**src/rtl/mem_access_unit.sv**
```systemverilog
// Request sequencer between the processor datapath and the cache/RAM memory module.
// Handles one read/write at a time, resolves indirect addresses, and bounds every memory wait.
module mem_access_unit #(
  parameter int ramWidth      = 8,
  parameter int addrSize      = 8,
  parameter int timeoutCycles = 255
) (
  input  logic                clk,
  input  logic                clr,
  input  logic                req,
  input  logic [1:0]          op,
  input  logic                indirect,
  input  logic [addrSize-1:0] addr,
  input  logic [ramWidth-1:0] wdata,
  output logic                busy,
  output logic                done,
  output logic                err,
  output logic [ramWidth-1:0] rdata,
  output logic                mem_start,
  output logic [1:0]          mem_cntrl,
  output logic [addrSize-1:0] mem_addr,
  output logic [ramWidth-1:0] mem_dataIn,
  output logic                mem_isIndirect,
  input  logic [ramWidth-1:0] mem_dataOut,
  input  logic                mem_dataReady
);

  localparam int cntWidth = $clog2(timeoutCycles + 1);
  localparam logic [cntWidth-1:0] cntLast = cntWidth'(timeoutCycles - 1);
  localparam logic [1:0] opRead  = 2'b01;
  localparam logic [1:0] opWrite = 2'b10;
  localparam logic [1:0] opIdle  = 2'b00;

  typedef enum logic [2:0] {
    IDLE,
    PTR_ISSUE,
    PTR_WAIT,
    ACC_ISSUE,
    ACC_WAIT,
    DONE,
    ERR
  } state_t;

  state_t              state, nextState;
  logic [1:0]          opQ, opD;
  logic [ramWidth-1:0] wdataQ, wdataD;
  logic [cntWidth-1:0] waitCnt, cntD;
  logic                readyPrev;
  logic                readySeen;
  logic                timedOut;

  logic                busyD, doneD, errD, startD, isIndD;
  logic [ramWidth-1:0] rdataD, dataInD;
  logic [1:0]          cntrlD;
  logic [addrSize-1:0] addrD;

  // Only the rising edge of dataReady completes a wait, so a level left high by
  // the memory module across the pointer fetch cannot complete the second access.
  assign readySeen = mem_dataReady && !readyPrev;
  assign timedOut  = !readySeen && (waitCnt == cntLast);

  // Every output is computed here for the state being entered and registered below.
  always_comb begin
    // NOTE: each signal starts from its hold/default value so no path leaves it
    // unassigned, which would otherwise infer a latch.
    nextState = state;
    opD       = opQ;
    wdataD    = wdataQ;
    cntD      = waitCnt;
    busyD     = busy;
    doneD     = 1'b0;
    errD      = 1'b0;
    rdataD    = rdata;
    startD    = 1'b0;
    cntrlD    = mem_cntrl;
    addrD     = mem_addr;
    dataInD   = mem_dataIn;
    isIndD    = mem_isIndirect;

    unique case (state)
      IDLE: begin
        if (req) begin
          if (op == opRead || op == opWrite) begin
            opD    = op;
            wdataD = wdata;
            busyD  = 1'b1;
            startD = 1'b1;
            addrD  = addr;
            if (indirect) begin
              nextState = PTR_ISSUE;
              cntrlD    = opRead;
              isIndD    = 1'b1;
            end else begin
              nextState = ACC_ISSUE;
              cntrlD    = op;
              dataInD   = wdata;
              isIndD    = 1'b0;
            end
          end else begin
            nextState = ERR;
            doneD     = 1'b1;
            errD      = 1'b1;
          end
        end
      end

      PTR_ISSUE: begin
        nextState = PTR_WAIT;
        cntD      = '0;
      end

      PTR_WAIT: begin
        if (readySeen) begin
          nextState = ACC_ISSUE;
          startD    = 1'b1;
          cntrlD    = opQ;
          addrD     = mem_dataOut[addrSize-1:0];
          dataInD   = wdataQ;
        end else if (timedOut) begin
          nextState = ERR;
          doneD     = 1'b1;
          errD      = 1'b1;
          busyD     = 1'b0;
          cntrlD    = opIdle;
          isIndD    = 1'b0;
        end else begin
          cntD = waitCnt + cntWidth'(1);
        end
      end

      ACC_ISSUE: begin
        nextState = ACC_WAIT;
        cntD      = '0;
      end

      ACC_WAIT: begin
        if (readySeen) begin
          nextState = DONE;
          doneD     = 1'b1;
          busyD     = 1'b0;
          cntrlD    = opIdle;
          isIndD    = 1'b0;
          if (opQ == opRead) rdataD = mem_dataOut;
        end else if (timedOut) begin
          nextState = ERR;
          doneD     = 1'b1;
          errD      = 1'b1;
          busyD     = 1'b0;
          cntrlD    = opIdle;
          isIndD    = 1'b0;
        end else begin
          cntD = waitCnt + cntWidth'(1);
        end
      end

      DONE, ERR: nextState = IDLE;

      default: nextState = IDLE;
    endcase
  end

  // NOTE: sequential state uses non-blocking assignments so every register
  // samples the pre-edge values computed above.
  always_ff @(posedge clk) begin
    if (clr) begin
      state          <= IDLE;
      opQ            <= opIdle;
      wdataQ         <= '0;
      waitCnt        <= '0;
      readyPrev      <= 1'b0;
      busy           <= 1'b0;
      done           <= 1'b0;
      err            <= 1'b0;
      rdata          <= '0;
      mem_start      <= 1'b0;
      mem_cntrl      <= opIdle;
      mem_addr       <= '0;
      mem_dataIn     <= '0;
      mem_isIndirect <= 1'b0;
    end else begin
      state          <= nextState;
      opQ            <= opD;
      wdataQ         <= wdataD;
      waitCnt        <= cntD;
      readyPrev      <= mem_dataReady;
      busy           <= busyD;
      done           <= doneD;
      err            <= errD;
      rdata          <= rdataD;
      mem_start      <= startD;
      mem_cntrl      <= cntrlD;
      mem_addr       <= addrD;
      mem_dataIn     <= dataInD;
      mem_isIndirect <= isIndD;
    end
  end

endmodule

```
**config.mk**
```make
export PLATFORM = ihp-sg13g2
export DESIGN_NAME = mem_access_unit
export DESIGN_NICKNAME = d
export VERILOG_FILES = /design/src/rtl/mem_access_unit.sv
export SDC_FILE = /design/constraint.sdc
export NUM_CORES = 1
export LEC_CHECK = 0
export BUFFER_PORTS_ARGS = -buffer_cell sg13g2_buf_2
export CAP_MARGIN = 20
export CELL_PAD_IN_SITES_DETAIL_PLACEMENT = 1
export CELL_PAD_IN_SITES_GLOBAL_PLACEMENT = 1
export CORE_UTILIZATION = 45
export CTS_CLUSTER_SIZE = 5
export DETAILED_ROUTE_END_ITERATION = 6
export GPL_TIMING_DRIVEN = 0
export PLACE_DENSITY_LB_ADDON = 0.1
export SYNTH_ARGS = -nofsm -noshare
export SYNTH_HDL_FRONTEND = slang
export SYNTH_SLANG_ARGS = --single-unit
```
**constraint.sdc**
```tcl
create_clock -name clk -period 3.2 [get_ports clk]
set_clock_uncertainty 0.2 [all_clocks]
set_input_delay 0.96 -clock clk [delete_from_list [all_inputs] [get_ports clk]]
set_output_delay 0.96 -clock clk [all_outputs]
set_load 0.01 [all_outputs]
```
* After elaboration in Yosys (flattened, before gate mapping)
Index checks and enable logic that the tools add are counted.
** Storage, ports and cells
- Flip-flop bits (word level) :: 53
- Latch bits :: 0
- Bits in writable memories :: 0
- Bits in read-only memories :: 0
- Input port bits :: 31
- Output and inout bits :: 31
- Word-level logic and storage cells :: 98
- Memories kept :: 0
** Operators by class
- $add $sub $neg :: 1
- Multiply operators :: 0
- Divide/modulo/power cells :: 0
- Order comparisons :: 0
- Equal/unequal tests :: 15
- Shift-type cells :: 0
- Mux-type cells :: 50
- Bitwise operators :: 0
- Reductions and logical operators :: 18
** Operators with widths (number)
- $mux W8 :: 9
- $pmux W8 S2 :: 3
- $mux W1 :: 19
- $mux W3 :: 5
- $pmux W3 S5 :: 1
- $mux W2 :: 7
- $ne A2 B2 Y1 const B :: 7
- $reduce_and A3 Y1 :: 4
- $pmux W1 S3 :: 3
- $add A8 B1 Y8 const B :: 1
- $eq A8 B8 Y1 const B :: 1
- $reduce_and A4 Y1 :: 2
- $eq A3 B2 Y1 const B :: 2
- $pmux W2 S3 :: 1
- $reduce_and A5 Y1 :: 1
- $eq A2 B1 Y1 const B :: 2
- $pmux W1 S2 :: 2
- $reduce_bool A2 Y1 :: 2
- $reduce_or A2 Y1 :: 2
- $eq A3 B1 Y1 const B :: 1
- $eq A3 B3 Y1 const B :: 1
- $logic_not A3 Y1 :: 1
- $reduce_bool A3 Y1 :: 1
- $eq A2 B2 Y1 const B :: 1
- 3 further kinds :: 5

* Logic depth before layout (Yosys ltp)
- Word-level depth :: 7
- Gate-level depth with buffers :: 8
- Mapped depth without buffers :: 5

* Worst setup path before layout
No wires, ideal clock.
- Kind :: in2reg
- From :: input port mem_dataReady
- To :: register rdata[7]
- Setup time :: 126 ps
- Arrival time :: 1677 ps
- Data required time :: 2874 ps
- Setup slack :: 1197 ps
- Cell stages on the path :: 6
- Cell sequence :: nor2b_2 > nand2_1 > nor4_2 > buf_2 > nand2b_1 > a21oi_1
** On the way
- Cells in the longest elaborated chain, start to end :: 2
** RTL lines
- start: declaration :: RTL line 25 : input logic mem_dataReady
- $logic_and A1 B1 Y1 :: RTL line 59 : assign readySeen = mem_dataReady && !readyPrev;
- $reduce_and A3 Y1 (no source line)
- end signal: assignment :: RTL line 189 : rdata <= rdataD;
- end: declaration :: RTL line 18 : output logic [ramWidth-1:0] rdata,
Every way passes these cells.
A chain may end at the register's enable or synchronous reset.

* Final worst setup path
- From :: input port mem_dataReady
- To :: register rdata[2]
Same word-level chain as after synthesis.

==> impl_results.md <==
- Yosys top cell by area: dfrbpq_1
- Post-CTS Setup Repair Bufs: 0
- GR Metal2 Demand/Resource: 0.211
- Crit path largest cell delay: 0.33 ns
- TritonCTS clock tree: done
- Post-CTS sizing: 0
- Reg2reg setup slack: 1.25 ns
- R2R Path Start: state[1]
- First-pass GRT wire length: 17500 microns
- Crit path time final: 2.30 ns
- Cells after synthesis: 299
- Detail Route Antenna Nets: 0
- Clock Path Buffers: 2
- Final TNS setup: 0 ns
- Ports: 62
- Nets: 468
- Maximum vdd drop: 0.00262 V
- Worst slew margin: 0.850
- R2R Path End: mem_addr[3]
- Initial Util: 0.467
- Avg Inst Size Synth: 16.7 sq um
- Via Count: 2411
- CP required: 3.11 ns
- Post-route cell area: 0.00616 sq mm
- Vias in the first global route: 2640
- Tap cell count: 0
- Synthesis Warnings: 1
- Hold Startpoint: mem_dataIn[0]
- Layout Cells excl Fill: 438
- Diode count: 0
- Largest net degree at the start of global routing: 9
- Row count: 27
- Port Buffer Count: 60
- Dpl hpwl: 8820 microns
- Count of TritonRoute iterations in the first routing pass: 4
- Synthesized area: 0.00499 sq mm
- Pwr/cell area: 273 mW/mm^2
- RSZ-0062 raised after global routing: false
- GP Congestion: 0.542
- Synth unique cells: 31
- Root Buffer: buf_4
- Path depth of the worst reg2reg path: 10
- Worst skew pair latency: 0.24 ns
- Initial antenna violation count: 0
- Number of H-tree levels: 3
- Synthesized flop and latch total: 53
- Routed len/inst: 25.3 microns
- Die ar.: 0.0197 sq mm
- Status: finished clean
- Hold Crit Class: reg -> reg
- CP arrival: 2.20 ns
- Initial DRC Count: 179
- Placed cell area: 0.00602 sq mm
- Setup violations, final: 0
- Crit end category: register
- Yosys top cell area share: 0.521
- Max-cap violation count: 0
- Gr usage total: 0.0803
- Fin crit share: 0.717
- Routing usage on Metal4: 0
- Lkg Pwr: 264 nW
- Final-report max-slew violation count: 0
- GR Overflow Total: 0
- Final Hold Fails: 0
- Synth area leaders: dfrbpq_1, mux2_1, nand2_1, a21oi_1, nand2b_1
- Worst path slowest cell: nor4_2
- Clock slew at reported path FFs: 0.05 ns
- # clock sinks: 53
- Crit Path Class: in -> reg
- Most used routing layer: Metal2
- Crit path launch type: input pin
- Drc violations: 0
- TritonCTS buffer count: 9
- Final worst slack: 0.904 ns
- Slew @ Worst Pin: 0.377 ns
- Hold_buf cts: 0
- Via/cell ratio: 5.50
- Crit path cell chain: buf_2 -> nor2b_2 -> nand2_1 -> nor4_2 -> buf_2 -> buf_1 -> nand2_1 -> a21oi_1
- Hold Path End: mem_dataIn[0]
- Max-fanout violation count: 0
- Die W: 140 microns
- Die span in y: 140 microns
- Routed WL: 11100 microns
- Share of cells above drive strength 1: 0.196
- Core Region: 0.0107 sq mm
- Place WS: 0.644 ns
- Sequential-to-total area share from yosys stat: 0.521
- Most common cell in the synthesized netlist: dfrbpq_1
- Max Freq: 436 MHz
- Metal3 usage: 0.121
- Hold Crit Depth: 2
- Area grow syn2layout: 23.6%
- Main synth FF type: dfrbpq_1
- # placed instances: 426
- Post-synth top cells: dfrbpq_1, nand2_1, a21oi_1, nor2_1, nand2b_1
- Largest fanout on the critical path: 8
[registers in the layout (all words and copies together) (netlist names), 2 cells and up]
name	count
mem_addr	8
mem_cntrl	2
mem_dataIn	8
opQ	2
rdata	8
state	3
waitCnt	8
wdataQ	8
[how the worst max path moves through the flow]
| stage | startpoint | endpoint | cells past startpoint |
|---|---|---|---|
| after floorplan | mem_dataReady | rdata[7] | 6 |
| after global placement | mem_dataReady | rdata[2] | 7 |
| after detailed placement | mem_dataReady | rdata[2] | 8 |
| after CTS | mem_dataReady | rdata[2] | 8 |
| after global routing | mem_dataReady | rdata[2] | 8 |
| final | mem_dataReady | rdata[2] | 8 |
[critical path, delay by kind of cell]
family                 cells  cell delay [ns]
buffers and inverters      3             0.42
and+or+nand+nor            4             0.74
AOI/OAI and AO/OA          1             0.08
[where the power goes]
part           switching [mW]  internal [mW]
sequential             0.0262          0.995
clock                   0.148          0.107
combinational           0.217          0.189
[cell type report]
type                    count  area [sq um]
plain buffers              17           189
repair buffers             75           653
multi-input cells         221          2150
clock inverters             3          16.3
fillers                   749          4520
inverters                   7          39.9
flip-flops and latches     53          2600
tie cells                  53           385
clock buffers               9           131
[through the flow]
| step | hold slack (ns) | total power, mW | utilization |
|---|---|---|---|
| floorplan | 0.0777 | 1.30 | - |
| global placement | 0.0871 | 1.41 | 0.553 |
| detailed placement | 0.0872 | 1.44 | 0.563 |
| CTS | 0.102 | 1.69 | 0.577 |
| global route | 0.124 | 1.76 | 0.577 |
| finish | 0.0985 | 1.68 | 0.577 |
[logic make-up after synthesis]
group,synth area share
buffers and inverters,0.0459
and+or+nand+nor,0.257
muxes,0.0728
xor gates and xnor gates,0.00873
other,0.00146
AOI/OAI and AO/OA,0.0939
DFF,0.521
[cell usage in the layout (no fill, tap or decap), types with 2 or more instances in the layout]
| cell | instances |
|---|---|
| a21oi_1 | 38 |
| a221oi_1 | 2 |
| a22oi_1 | 2 |
| and2_1 | 5 |
| buf_1 | 23 |
| buf_2 | 65 |
| buf_4 | 10 |
| buf_8 | 3 |
| dfrbpq_1 | 53 |
| inv_1 | 9 |
| mux2_1 | 20 |
| nand2_1 | 49 |
| nand2b_1 | 22 |
| nand3_1 | 5 |
| nand4_1 | 7 |
| nor2_1 | 26 |
| nor2b_1 | 6 |
| nor3_1 | 15 |
| nor4_1 | 2 |
| nor4_2 | 2 |
| o21ai_1 | 8 |
| or2_2 | 2 |
| or3_1 | 2 |
| tiehi | 53 |
| xor2_1 | 3 |
[metal layers]
layer / routed length [microns] / vias up
Metal1: - / 1276
Metal2: 6060 / 1101
Metal3: 4800 / 34
Metal4: 219 / 0
Metal5: 0 / -
No activity file was read; power rests on OpenSTA's default activity.
